[config.mk]
export PLATFORM = asap7
export DESIGN_NAME = spi_adc_responder
export DESIGN_NICKNAME = d
export VERILOG_FILES = /design/src/rtl/spi_adc_responder.sv
export SDC_FILE = /design/constraint.sdc
export NUM_CORES = 1
export LEC_CHECK = 0
export BUFFER_PORTS_ARGS = -buffer_cell BUFx2_ASAP7_75t_R
export CORE_MARGIN = 0.5
export CORE_UTILIZATION = 31
export CORNER = BC
export CTS_BUF_LIST = BUFx8_ASAP7_75t_R
export CTS_CLUSTER_DIAMETER = 30
export DETAILED_ROUTE_END_ITERATION = 8
export HOLD_SLACK_MARGIN = 15.0
export PLACE_DENSITY = 0.52
export SLEW_MARGIN = 30
export SYNTH_ARGS = -nofsm -noshare
export SYNTH_HDL_FRONTEND = slang
export SYNTH_SLANG_ARGS = --single-unit
[constraint.sdc]
# times in ps, capacitances in fF
create_clock -name clk -period 210 [get_ports clk]
set_input_delay 31.5 -clock clk [delete_from_list [all_inputs] [get_ports clk]]
set_output_delay 31.5 -clock clk [all_outputs]
set_load 1 [all_outputs]
[src/rtl/spi_adc_responder.sv]
// spi_adc_responder: SPI responder emulating a 12-bit serial ADC; define SPI_RESP_RX_EN to capture MOSI words.
module spi_adc_responder #(
  parameter int FRAME_BITS = 16,
  parameter int DATA_BITS  = 12
) (
  input  logic                  clk,
  input  logic                  reset,
  input  logic                  cs,
  input  logic                  sck,
  input  logic                  mosi,
  output logic                  miso,
  output logic                  miso_oe,
  input  logic [DATA_BITS-1:0]  s_data,
  input  logic                  s_valid,
  output logic                  s_ready,
  output logic [FRAME_BITS-1:0] rx_data,
  output logic                  rx_valid,
  output logic                  frame_done,
  output logic                  frame_abort,
  output logic                  underrun
);
  localparam int PAD = FRAME_BITS - DATA_BITS;
  localparam int CW  = $clog2(FRAME_BITS + 1);
  typedef enum logic [1:0] {IDLE, ACTIVE, WAIT_CS_HIGH} state_t;
  state_t state, state_n;
  logic [1:0] cs_s, sck_s, mosi_s, warm;
  logic cs_d, sck_d, cs_fall, cs_rise, sck_rise, sck_fall;
  logic [FRAME_BITS-1:0] tx;
  logic [CW-1:0] cnt;
  logic [DATA_BITS-1:0] hold_data, last;
  logic hold_full, start, abort, done, accept;
  always_ff @(posedge clk or posedge reset) begin
    if (reset) begin
      cs_s     <= 2'b11;
      sck_s    <= '0;
      mosi_s   <= '0;
      cs_d     <= 1'b1;
      sck_d    <= 1'b0;
      cs_fall  <= 1'b0;
      cs_rise  <= 1'b0;
      sck_rise <= 1'b0;
      sck_fall <= 1'b0;
      warm     <= '0;
    end else begin
      cs_s     <= {cs_s[0], cs};
      sck_s    <= {sck_s[0], sck};
      mosi_s   <= {mosi_s[0], mosi};
      cs_d     <= cs_s[1];
      sck_d    <= sck_s[1];
      cs_fall  <= (warm == 2'd3) && cs_d && !cs_s[1];
      cs_rise  <= !cs_d && cs_s[1];
      sck_rise <= !sck_d && sck_s[1];
      sck_fall <= sck_d && !sck_s[1];
      warm     <= warm + {1'b0, warm != 2'd3};
    end
  end
  // warm==2 is the one cycle where the synchronizer first shows the real CS level after reset
  always_comb begin
    start   = (state == IDLE) && cs_fall;
    abort   = (state == ACTIVE) && cs_rise;
    done    = (state == ACTIVE) && !cs_rise && sck_rise && (cnt == CW'(FRAME_BITS - 1));
    accept  = s_valid && !hold_full;
    state_n = (state == IDLE && warm == 2'd2 && !cs_s[1]) ? WAIT_CS_HIGH :
              start ? ACTIVE :
              abort ? IDLE :
              done  ? WAIT_CS_HIGH :
              (state == WAIT_CS_HIGH && cs_s[1]) ? IDLE : state;
  end
  always_ff @(posedge clk or posedge reset) begin
    if (reset) state <= IDLE;
    else state <= state_n;
  end
  always_ff @(posedge clk or posedge reset) begin
    if (reset) begin
      tx          <= '0;
      cnt         <= '0;
      hold_full   <= 1'b0;
      hold_data   <= '0;
      last        <= '0;
      frame_done  <= 1'b0;
      frame_abort <= 1'b0;
      underrun    <= 1'b0;
    end else begin
      frame_done  <= done;
      frame_abort <= abort;
      underrun    <= start && !hold_full;
      hold_full   <= accept || (hold_full && !start);
      if (accept) hold_data <= s_data;
      if (start) begin
        tx  <= {{PAD{1'b0}}, hold_full ? hold_data : last};
        cnt <= '0;
        if (hold_full) last <= hold_data;
      end else if (state == ACTIVE) begin
        if (sck_fall) tx <= tx << 1;
        if (sck_rise) cnt <= cnt + CW'(1);
      end
    end
  end
  assign miso    = (state == ACTIVE) && tx[FRAME_BITS-1];
  assign miso_oe = state != IDLE;
  assign s_ready = !hold_full;
`ifdef SPI_RESP_RX_EN
  logic [FRAME_BITS-1:0] rx_sr;
  always_ff @(posedge clk or posedge reset) begin
    if (reset) begin
      rx_sr    <= '0;
      rx_data  <= '0;
      rx_valid <= 1'b0;
    end else begin
      rx_valid <= done;
      if (state == ACTIVE && sck_rise) rx_sr <= {rx_sr[FRAME_BITS-2:0], mosi_s[1]};
      if (done) rx_data <= {rx_sr[FRAME_BITS-2:0], mosi_s[1]};
    end
  end
`else
  logic unused_mosi;
  assign unused_mosi = ^mosi_s;
  assign rx_data     = '0;
  assign rx_valid    = 1'b0;
`endif
endmodule

==> results of run 1 <==
worst register-to-register path: stages (launching register included):
cell,delay [ps]
DFFASRHQNx1,63
INVx2,18
OR5x1,43
XOR2x2,29
AND2x2,14
kinds of logic after synthesis:
logic type | Yosys count
buf+inv | 62
simple gates | 67
other cells | 2
compound gates | 71
flops | 63
xor+xnor | 2
per-stage QoR:
stage / utilization, % / instance area (sq um) / setup slack [ps] / hold slack, ps / total power, mW
6_report: 38.2 / 51.7 / 25.5 / 16.6 / 1.61
4_1_cts: 38.2 / 51.7 / 23.9 / 16.0 / 1.62
5_1_grt: 38.2 / 51.7 / 19.9 / 16.2 / 1.67
2_1_floorplan: - / 46.0 / 9.68 / 21.5 / 1.17
3_5_place_dp: 35.5 / 48.1 / 27.3 / 31.4 / 1.22
3_3_place_gp: 35.5 / 48.1 / 26.8 / 31.2 / 1.22
worst min-delay path by stage:
| stage | end | slack, ps | depth (start not counted) |
|---|---|---|---|
| 4_1_cts | warm[1] | 16 | 3 |
| 5_1_grt | hold_data[7] | 16 | 3 |
| 3_5_place_dp | sck_s[1] | 31 | 1 |
| 6_report | warm[1] | 17 | 3 |
| 3_3_place_gp | sck_s[1] | 31 | 1 |
| 2_1_floorplan | cs_s[0] | 22 | 0 |
layout make-up:
cell class	instances	area, sq um	share of cell area (%)
flip-flops and latches	63	23.9	46.2
multi-input cells	140	14.4	27.8
repair buffers	50	3.95	7.65
tie cells	80	3.50	6.77
well taps	86	2.51	4.85
clock buffers	10	1.75	3.39
inverters	30	1.37	2.65
clock inverters	6	0.335	0.649
what timing repair did:
item,in CTS,in global routing
setup buffers,1,0
hold buffers,19,0
endpoints found under the hold margin,32,0
endpoints found under the setup margin,1,0
flip-flops by register name, indices dropped and copies added, names as in the netlist, 2 cells and up:
signal	count
hold_data	12
state	2
cs_s	2
sck_s	2
cnt	5
last	12
tx	16
warm	2
cells in the final DEF (no fill, tap or decap):
master / netlist / final
DFFASRHQNx1: 63 / 63
TIELOx1: 1 / 17
AO21x2: 16 / 16
INVx3: 0 / 1
NAND2x2: 2 / 2
INVx2: 3 / 7
XOR2x2: 2 / 2
AND3x1: 7 / 7
NOR2x2: 2 / 2
OR5x1: 1 / 1
OR4x1: 2 / 2
AND2x2: 6 / 6
AO21x1: 10 / 10
OAI22x1: 6 / 6
BUFx6f: 5 / 3
OR3x1: 5 / 5
TIEHIx1: 1 / 63
OR2x2: 2 / 2
NAND2x1: 28 / 28
BUFx2: 25 / 41
BUFx3: 0 / 6
AO22x1: 1 / 1
INVx1: 27 / 28
OA21x2: 14 / 14
OAI21x1: 2 / 2
AND4x1: 11 / 11
BUFx8: 0 / 10
OA211x2: 11 / 11
AOI21x1: 11 / 11
NOR2x1: 1 / 1
routing by layer:
layer	GRT usage (%)	vias to the layer above	share of wire (%)
M3	10.2	82	48
M4	1.70	28	5.0
M6	0	0	0
M2	12.9	1448	44
M7	0	-	0
M5	2.49	0	3.2
M1	-	1004	-
power groups by stage:
stage          registers, mW  clock network (mW)  logic (mW)
2_1_floorplan          0.736                   0       0.438
3_3_place_gp           0.750                   0       0.466
3_5_place_dp           0.751                   0       0.470
4_1_cts                0.739               0.399       0.485
5_1_grt                0.747               0.415       0.512
6_report               0.737               0.390       0.482
==> run_results.csv, run 1 <==
group,metric,value,unit
run_status,outcome,"finished clean",
synthesis,synth.area.top_cells,"DFFASRHQNx1, NAND2x1, BUFx2",
synthesis,synth_comb_area_leader,"compound AO/OA/AOI/OAI gates",
layout,final.fill_count,685,
drt,avgViaCountPerCell,5.51,
clock_tree,root_buffer,"BUFx8",
critical_path,cp-startpoint,"state[0]",
global_routing,grt_usage,5.52,%
clock_tree,htreeDepth,3,
power_and_ir_drop,p_int,1.10,mW
sta,final_hold_viol_count,0,
synthesis,yosys.area_share.simple,14.8,%
drt,drc_errors,0,
synthesis,syn-instance-count,267,
power_and_ir_drop,leakagePower,22.5,nW
clock_tree,clk_pin_slew,11,ps
clock_tree,cts_buffers,9,
synthesis,seq_area_frac_synth,56.0,%
layout,insertedDiodeCount,0,
critical_path,critPathRequiredTime,179,ps
synthesis,synth_fa_ha_area_share,0,%
clock_tree,clkSinkCount,63,
critical_path,reg2reg_to,"cnt[4]",
critical_path,crit_type,"flop to output pin",
synthesis,synth_most_common_cell,"DFFASRHQNx1",
place,dp.cells,429,
floorplan,rows,43,
sta,fin_crit_sh,87.8,%
critical_path,critPathMaxFanout,8,
critical_path,crit_family,"buffers and inverters",
sta,tns,0,ps
floorplan,die_area,162,sq um
place,place_hpwl,442,um
power_and_ir_drop,switching_share,31.4,%
synthesis,ys_seq_elements,63,
sta,fmaxAchievable,5420,MHz
power_and_ir_drop,p_seq_share,45.8,%
power_and_ir_drop,p_clk_share,24.3,%
synthesis,synth.avg_cell_area,0.160,sq um
critical_path,r2r_cells,4,
critical_path,crit_path_end,"miso_oe",
drt,vias,2562,
layout,drive_above_1_share,32.5,%
synthesis,synth_top_area_share,56.0,%
floorplan,ioPinCount,41,
floorplan,die_h,12.7,um
critical_path,crit_top_cell,"BUFx3",
power_and_ir_drop,p_per_area,31100,nW/um^2
synthesis,synthDistinctLibCells,29,
sta,rsz0062_at_grt,"false",
drt,wirelength,654,um
drt,dr_wl_m3,313,um
layout,fin_cells,465,
sta,final_max_slew_viol_count,0,
power_and_ir_drop,combinationalPowerShare,29.9,%
layout,fin_nets,392,
critical_path,critPathBufInv,3,
synthesis,yosysWarnings,1,
floorplan,core_area,135,sq um
clock_tree,cts_resized,0,
synthesis,synth_top_area_cell,"DFFASRHQNx1",
critical_path,rrSetupSlack,31,ps
power_and_ir_drop,ir_drop,0.00759,V
drt,routedWlPerCell,1.41,um
drt,wl_m2,286,um
power_and_ir_drop,switchingPower,505,uW
synthesis,syn_area,42.6,sq um
synthesis,async_flop_share,100,%
sta,tightest_slew,67.7,ps
global_routing,grt_overflow_total,0,
global_routing,grt_max_degree,46,
sta,period_minus_slack,184,ps
clock_tree,clk_latency,40,ps
clock_tree,cts_max_path_buffers,2,
synthesis,synthXorXnorAreaFrac,0.752,%
layout,syn2layout_area_growth,21.2,%
synthesis,synthTopCellsByCount,"DFFASRHQNx1, NAND2x1, INVx1",
place,portBuffers,22,
drt,antenna_left,0,
drt,first_pass_iters,3,
drt,wl_m4,33,um
critical_path,crit_cells,4,
drt,drt_iter0_drc,33,
critical_path,crit-reg2reg-launch,"state[1]",
synthesis,synth-main-ff-cell,"DFFASRHQNx1",
sta,slew_headroom,78.8,%
critical_path,end_kind,"output pin",
critical_path,path_cells,"BUFx3, NAND2x2, BUFx3, BUFx2",
critical_path,crit_slowest_cell,"DFFASRHQNx1",
worst_hold_path,hold_path.class,"input pin to asynchronous set/reset pin",
critical_path,start_kind,"flop",
critical_path,cp.arrival,153,ps
sta,setup_violations,0,
global_routing,grt_pass1_wl,1150,um
floorplan,initial_utilization,31.5,%
sta,finClkSkew,2.17,ps
global_routing,grt_pass1_vias,2577,
critical_path,max_stage_delay,46,ps
clock_tree,cts_tree,"built",
place,gp_congestion,0.509,
flow_run,maxCapViolCount,0,
synthesis,synth_compound_area_share,18.2,%
floorplan,die_w,12.7,um
(Power assumes the default switching activity.)
==> run 2: changes to the inputs <==
--- a/config.mk
+++ b/config.mk
@@ -5,13 +5,16 @@
 export SDC_FILE = /design/constraint.sdc
 export NUM_CORES = 1
 export LEC_CHECK = 0
+export ABC_AREA = 1
 export BUFFER_PORTS_ARGS = -buffer_cell BUFx2_ASAP7_75t_R
+export CAP_MARGIN = 25
 export CORE_MARGIN = 0.5
 export CORE_UTILIZATION = 31
 export CORNER = BC
 export CTS_BUF_LIST = BUFx8_ASAP7_75t_R
 export CTS_CLUSTER_DIAMETER = 30
 export DETAILED_ROUTE_END_ITERATION = 8
+export GPL_ROUTABILITY_DRIVEN = 0
 export HOLD_SLACK_MARGIN = 15.0
 export PLACE_DENSITY = 0.52
 export SLEW_MARGIN = 30
==> run_results.csv, run 2 <==
group,metric,value,unit
clock_tree,root_buffer,"BUFx8",
critical_path,rrSetupSlack,24,ps
synthesis,ys_seq_elements,63,
critical_path,critPathRequiredTime,179,ps
layout,fin_nets,434,
clock_tree,cts_buffers,9,
run_status,outcome,"finished clean",
drt,routedWlPerCell,1.28,um
synthesis,synthTopCellsByCount,"DFFASRHQNx1, NOR2x1, OAI21x1",
critical_path,cp.arrival,162,ps
synthesis,syn_area,45.2,sq um
drt,drc_errors,0,
synthesis,synth.area.top_cells,"DFFASRHQNx1, OAI21x1, NOR2x1",
layout,fin_cells,509,
global_routing,grt_max_degree,33,
place,place_hpwl,480,um
clock_tree,cts_resized,0,
layout,syn2layout_area_growth,22.7,%
power_and_ir_drop,total_power,1.61,mW
synthesis,synth-main-ff-cell,"DFFASRHQNx1",
sta,period_minus_slack,194,ps
critical_path,start_kind,"flop",
place,portBuffers,22,
critical_path,reg2reg_to,"tx[10]",
synthesis,synth_top_area_cell,"DFFASRHQNx1",
layout,largestRegisters,"tx: 16 flops, hold_data: 12 flops, last: 12 flops",
floorplan,die_h,13.1,um
critical_path,r2r_cells,4,
worst_hold_path,hold_path.class,"input pin to flop",
global_routing,grt-busiest-layer,"M2",
sta,fin_crit_sh,92.2,%
clock_tree,htreeDepth,3,
clock_tree,clkSinkCount,63,
place,dp.cells,465,
drt,avgViaCountPerCell,5.24,
layout,final.fill_count,701,
critical_path,crit-reg2reg-launch,"state[0]",
sta,final_max_slew_viol_count,0,
synthesis,syn-instance-count,297,
sta,finClkSkew,2.48,ps
clock_tree,cts_tree,"built",
clock_tree,clk_pin_slew,11,ps
global_routing,grt_use_m3,9.98,%
power_and_ir_drop,leakagePower,22.9,nW
clock_tree,cts_setup_buffers,0,
synthesis,synth_most_common_cell,"DFFASRHQNx1",
clock_tree,clk_latency,40,ps
layout,drive_above_1_share,22.1,%
sta,fmaxAchievable,5160,MHz
floorplan,rows,44,
layout,largest_reg_flops,16,
synthesis,synth_top_area_share,52.9,%
drt,drt_iter0_drc,39,
sta,rsz0062_at_grt,"false",
synthesis,async_flop_share,100,%
critical_path,crit_type,"flop to output pin",
global_routing,grt_overflow_total,0,
drt,vias,2666,
layout,mostFrequentLayoutCells,"DFFASRHQNx1, TIEHIx1, NOR2x1, BUFx2, OAI21x1",
synthesis,synth.avg_cell_area,0.152,sq um
global_routing,m2_usage,12.6,%
global_routing,grt_usage,5.39,%
layout,regMostFlops,"tx",
power_and_ir_drop,ir_drop,0.00559,V
sta,slew_headroom,66.7,%
synthesis,yosysWarnings,1,
worst_hold_path,whs_path_depth,3,
synthesis,synthDistinctLibCells,23,
floorplan,core_area,142,sq um
global_routing,m4_usage,1.56,%
drt,wirelength,649,um
global_routing,grt_pass1_vias,2589,
critical_path,end_kind,"output pin",
sta,tightest_slew,107,ps
floorplan,initial_utilization,31.7,%
layout,insertedDiodeCount,0,
global_routing,grt_pass1_wl,1140,um
sta,final_hold_viol_count,0,
sta,setup_violations,0,
drt,first_pass_iters,3,
worst_hold_path,hp-start,"s_data[11]",
sta,tns,0,ps
synthesis,seq_area_frac_synth,52.9,%
power_and_ir_drop,p_per_area,29000,nW/um^2
flow_run,maxCapViolCount,0,
worst_hold_path,holdPathEnd,"hold_data[11]",
critical_path,critPathMaxFanout,6,
floorplan,ioPinCount,41,
drt,antenna_left,0,
floorplan,die_area,171,sq um
clock_tree,cts_max_path_buffers,2,
floorplan,die_w,13.1,um
[run 2: changes by cell type in the layout (fill, tap and decap cells not counted), sizes merged, moves of 8 or more]
| cell | delta |
|---|---|
| OA21 | -14 |
| OAI21 | +39 |
| OA211 | -11 |
| AND4 | -10 |
| AO21 | -8 |
| INV | +10 |
| NAND2 | -16 |
| NOR2 | +56 |
| BUF | +9 |
[run 2: area by class of cell]
class,instances,area [sq um],area share (%)
clock buffers,9,1.57,2.84
repair buffers,60,4.75,8.58
multi-input cells,163,16.9,30.5
clock inverters,7,0.481,0.868
well taps,88,2.57,4.63
flip-flops and latches,63,23.9,43.1
inverters,39,1.76,3.18
tie cells,80,3.50,6.31
[run 2: critical path, stage by stage, from the launching register on]
cell and delay [ps]:
DFFASRHQNx1 65, INVx1 21, AND3x1 21, BUFx2 14
[run 2: routing by layer]
layer,up-vias,wire [um]
M7,-,0
M6,0,0
M5,0,21
M4,30,26
M3,76,309
M2,1491,291
M1,1069,-
[run 2: what timing repair did]
| action | 4_1_cts | 5_1_grt |
|---|---|---|
| endpoints found under the hold margin | 17 | 0 |
| endpoints found under the setup margin | 0 | 0 |
| hold buffers | 28 | 0 |
[run 2: through the flow]
step | utilization (%) | instance area (sq um) | hold WS (ps) | worst slack [ps]
2_1_floorplan | - | 48.6 | 21.5 | 9.68
3_3_place_gp | 36.0 | 51.3 | 31.1 | 26.8
3_5_place_dp | 36.0 | 51.3 | 31.6 | 27.9
4_1_cts | 38.9 | 55.4 | 15.0 | 14.2
5_1_grt | 38.9 | 55.4 | 15.2 | 10.3
6_report | 38.9 | 55.4 | 16.0 | 16.3
[run 2: worst max-delay path by stage]
stage,startpoint,end,slack [ps],cells after the start
finish,state[0],miso,16,3
global route,state[0],miso,10,3
CTS,state[0],miso,14,3
detailed placement,state[0],last[10],28,5
global placement,state[0],tx[10],27,4
floorplan,reset,cs_d,10,1
[run 2: power breakdown]
group | internal (mW) | switching [mW]
Combinational | 0.209 | 0.304
Clock | 0.207 | 0.179
Sequential | 0.594 | 0.114
[run 2: logic make-up (layout without fill, tap and decap cells)]
family | Yosys count | in the layout | synth area share, %
and+or+nand+nor | 87 | 87 | 18.7
AOI/OAI and AO/OA | 76 | 76 | 18.7
DFF | 63 | 63 | 52.9
other | 2 | 80 | 0.194
buffers and inverters | 69 | 115 | 9.55
==> run 3: changes to the inputs <==
--- a/config.mk
+++ b/config.mk
@@ -6,7 +6,7 @@
 export NUM_CORES = 1
 export LEC_CHECK = 0
 export ABC_AREA = 1
-export BUFFER_PORTS_ARGS = -buffer_cell BUFx2_ASAP7_75t_R
+export BUFFER_PORTS_ARGS = -buffer_cell BUFx4_ASAP7_75t_R
 export CAP_MARGIN = 25
 export CORE_MARGIN = 0.5
 export CORE_UTILIZATION = 31
==> run_results.csv, run 3 (synthesized netlist as in run 2, its figures left out) <==
group,metric,value,unit
place,pre_cts_ws,26.4,ps
critical_path,end_kind,"output pin",
clock_tree,clk_latency,40,ps
drt,vias,2586,
clock_tree,clkSinkCount,63,
clock_tree,cts_setup_buffers,0,
floorplan,core_area,142,sq um
sta,finClkSkew,2.41,ps
layout,fin_cells,498,
layout,design_area,55.4,sq um
drt,wirelength,645,um
drt,dr_wl_m3,313,um
drt,antenna_left,0,
place,place_hpwl,476,um
global_routing,grt_overflow_total,0,
power_and_ir_drop,ir_drop,0.00502,V
sta,slew_headroom,71.3,%
sta,rsz0062_at_grt,"false",
layout,syn2layout_area_growth,22.7,%
critical_path,reg2reg_to,"tx[3]",
power_and_ir_drop,p_per_area,29400,nW/um^2
clock_tree,cts_buffers,9,
critical_path,critPathRequiredTime,179,ps
place,portBuffers,22,
worst_hold_path,hp-start,"sck",
sta,fin_crit_sh,95.0,%
sta,timing.hold.ws,19.4,ps
run_status,outcome,"finished clean",
flow_run,maxCapViolCount,0,
drt,first_pass_iters,3,
global_routing,grt_pass1_wl,1110,um
drt,wl_m2,281,um
worst_hold_path,holdPathEnd,"sck_s[0]",
global_routing,grt_max_degree,28,
layout,insertedDiodeCount,0,
global_routing,grt_pass1_vias,2501,
clock_tree,clk_pin_slew,11,ps
worst_hold_path,whs_path_depth,3,
sta,final_hold_viol_count,0,
layout,drive_above_1_share,20.2,%
sta,setup_violations,0,
drt,routedWlPerCell,1.30,um
layout,largestRegisters,"tx: 16 flops, hold_data: 12 flops, last: 12 flops",
floorplan,die_area,171,sq um
sta,tns,0,ps
clock_tree,cts_tree,"built",
sta,tightest_slew,91.8,ps
critical_path,crit_type,"flop to output pin",
floorplan,initial_utilization,31.7,%
global_routing,grt_usage,5.30,%
critical_path,critPathMaxFanout,6,
sta,final_max_slew_viol_count,0,
place,placed_area,52.0,sq um
layout,fin_nets,423,
drt,avgViaCountPerCell,5.19,
power_and_ir_drop,leakagePower,23.3,nW
drt,drt_iter0_drc,53,
clock_tree,htreeDepth,3,
drt,drc_errors,0,
sta,setup_slack,10.5,ps
drt,top_layer,"M5",
clock_tree,root_buffer,"BUFx8",
floorplan,ioPinCount,41,
layout,regMostFlops,"tx",
floorplan,die_w,13.1,um
floorplan,rows,44,
layout,mostFrequentLayoutCells,"DFFASRHQNx1, TIEHIx1, NOR2x1, OAI21x1, INVx1",
worst_hold_path,hold_path.class,"input pin to flop",
critical_path,cp.arrival,168,ps
critical_path,start_kind,"flop",
drt,wl_m4,31,um
critical_path,rrSetupSlack,23,ps
floorplan,die_h,13.1,um
critical_path,crit-reg2reg-launch,"state[0]",
sta,fmaxAchievable,5010,MHz
critical_path,r2r_cells,5,
clock_tree,cts_max_path_buffers,2,
place,dp.cells,465,
sta,period_minus_slack,199,ps
layout,largest_reg_flops,16,
-- run 3: worst max-delay path, cell delays in order (launching register included) --
cell	delay [ps]
DFFASRHQNx1	65
INVx1	21
AND3x1	22
BUFx4	18
-- run 3: timing repair --
item | in CTS | in global routing
resized for setup | 0 | 0
endpoints found under the hold margin | 17 | 0
hold buffers | 17 | 0
-- run 3: worst max-delay path by stage --
stage                     startpoint       to  slack [ps]
after floorplan                reset     cs_d          10
after global placement      state[0]  last[3]          27
after detailed placement    state[0]  last[3]          26
after CTS                   state[0]     miso           9
after global routing        state[0]     miso           3
final                       state[0]     miso          11
-- run 3: per-stage QoR --
| step | util [%] | total power, mW |
|---|---|---|
| 2_1_floorplan | - | 1.17 |
| 3_3_place_gp | 36.5 | 1.22 |
| 3_5_place_dp | 36.5 | 1.23 |
| 4_1_cts | 38.9 | 1.64 |
| 5_1_grt | 38.9 | 1.69 |
| 6_report | 38.9 | 1.63 |
-- run 3: area by class of cell --
| class | count | area (sq um) |
|---|---|---|
| fill | 707 | 87.0 |
| sequential | 63 | 23.9 |
| multi-input combinational | 163 | 16.9 |
| timing repair buffer | 49 | 4.65 |
| tie | 80 | 3.50 |
| tap | 88 | 2.57 |
| inverter | 39 | 1.76 |
| clock buffer | 10 | 1.75 |
| clock inverter | 6 | 0.423 |
-- run 3: where the power goes --
group          switching [mW]  internal, mW
clock network           0.179         0.227
registers               0.119         0.594
logic                   0.295         0.215
-- run 3: routing by layer --
| layer | vias to the layer above | track usage [%] |
|---|---|---|
| M7 | - | 0 |
| M2 | 1438 | 11.8 |
| M1 | 1047 | - |
| M5 | 0 | 2.03 |
| M3 | 79 | 10.1 |
| M6 | 0 | 0 |
| M4 | 22 | 2.09 |
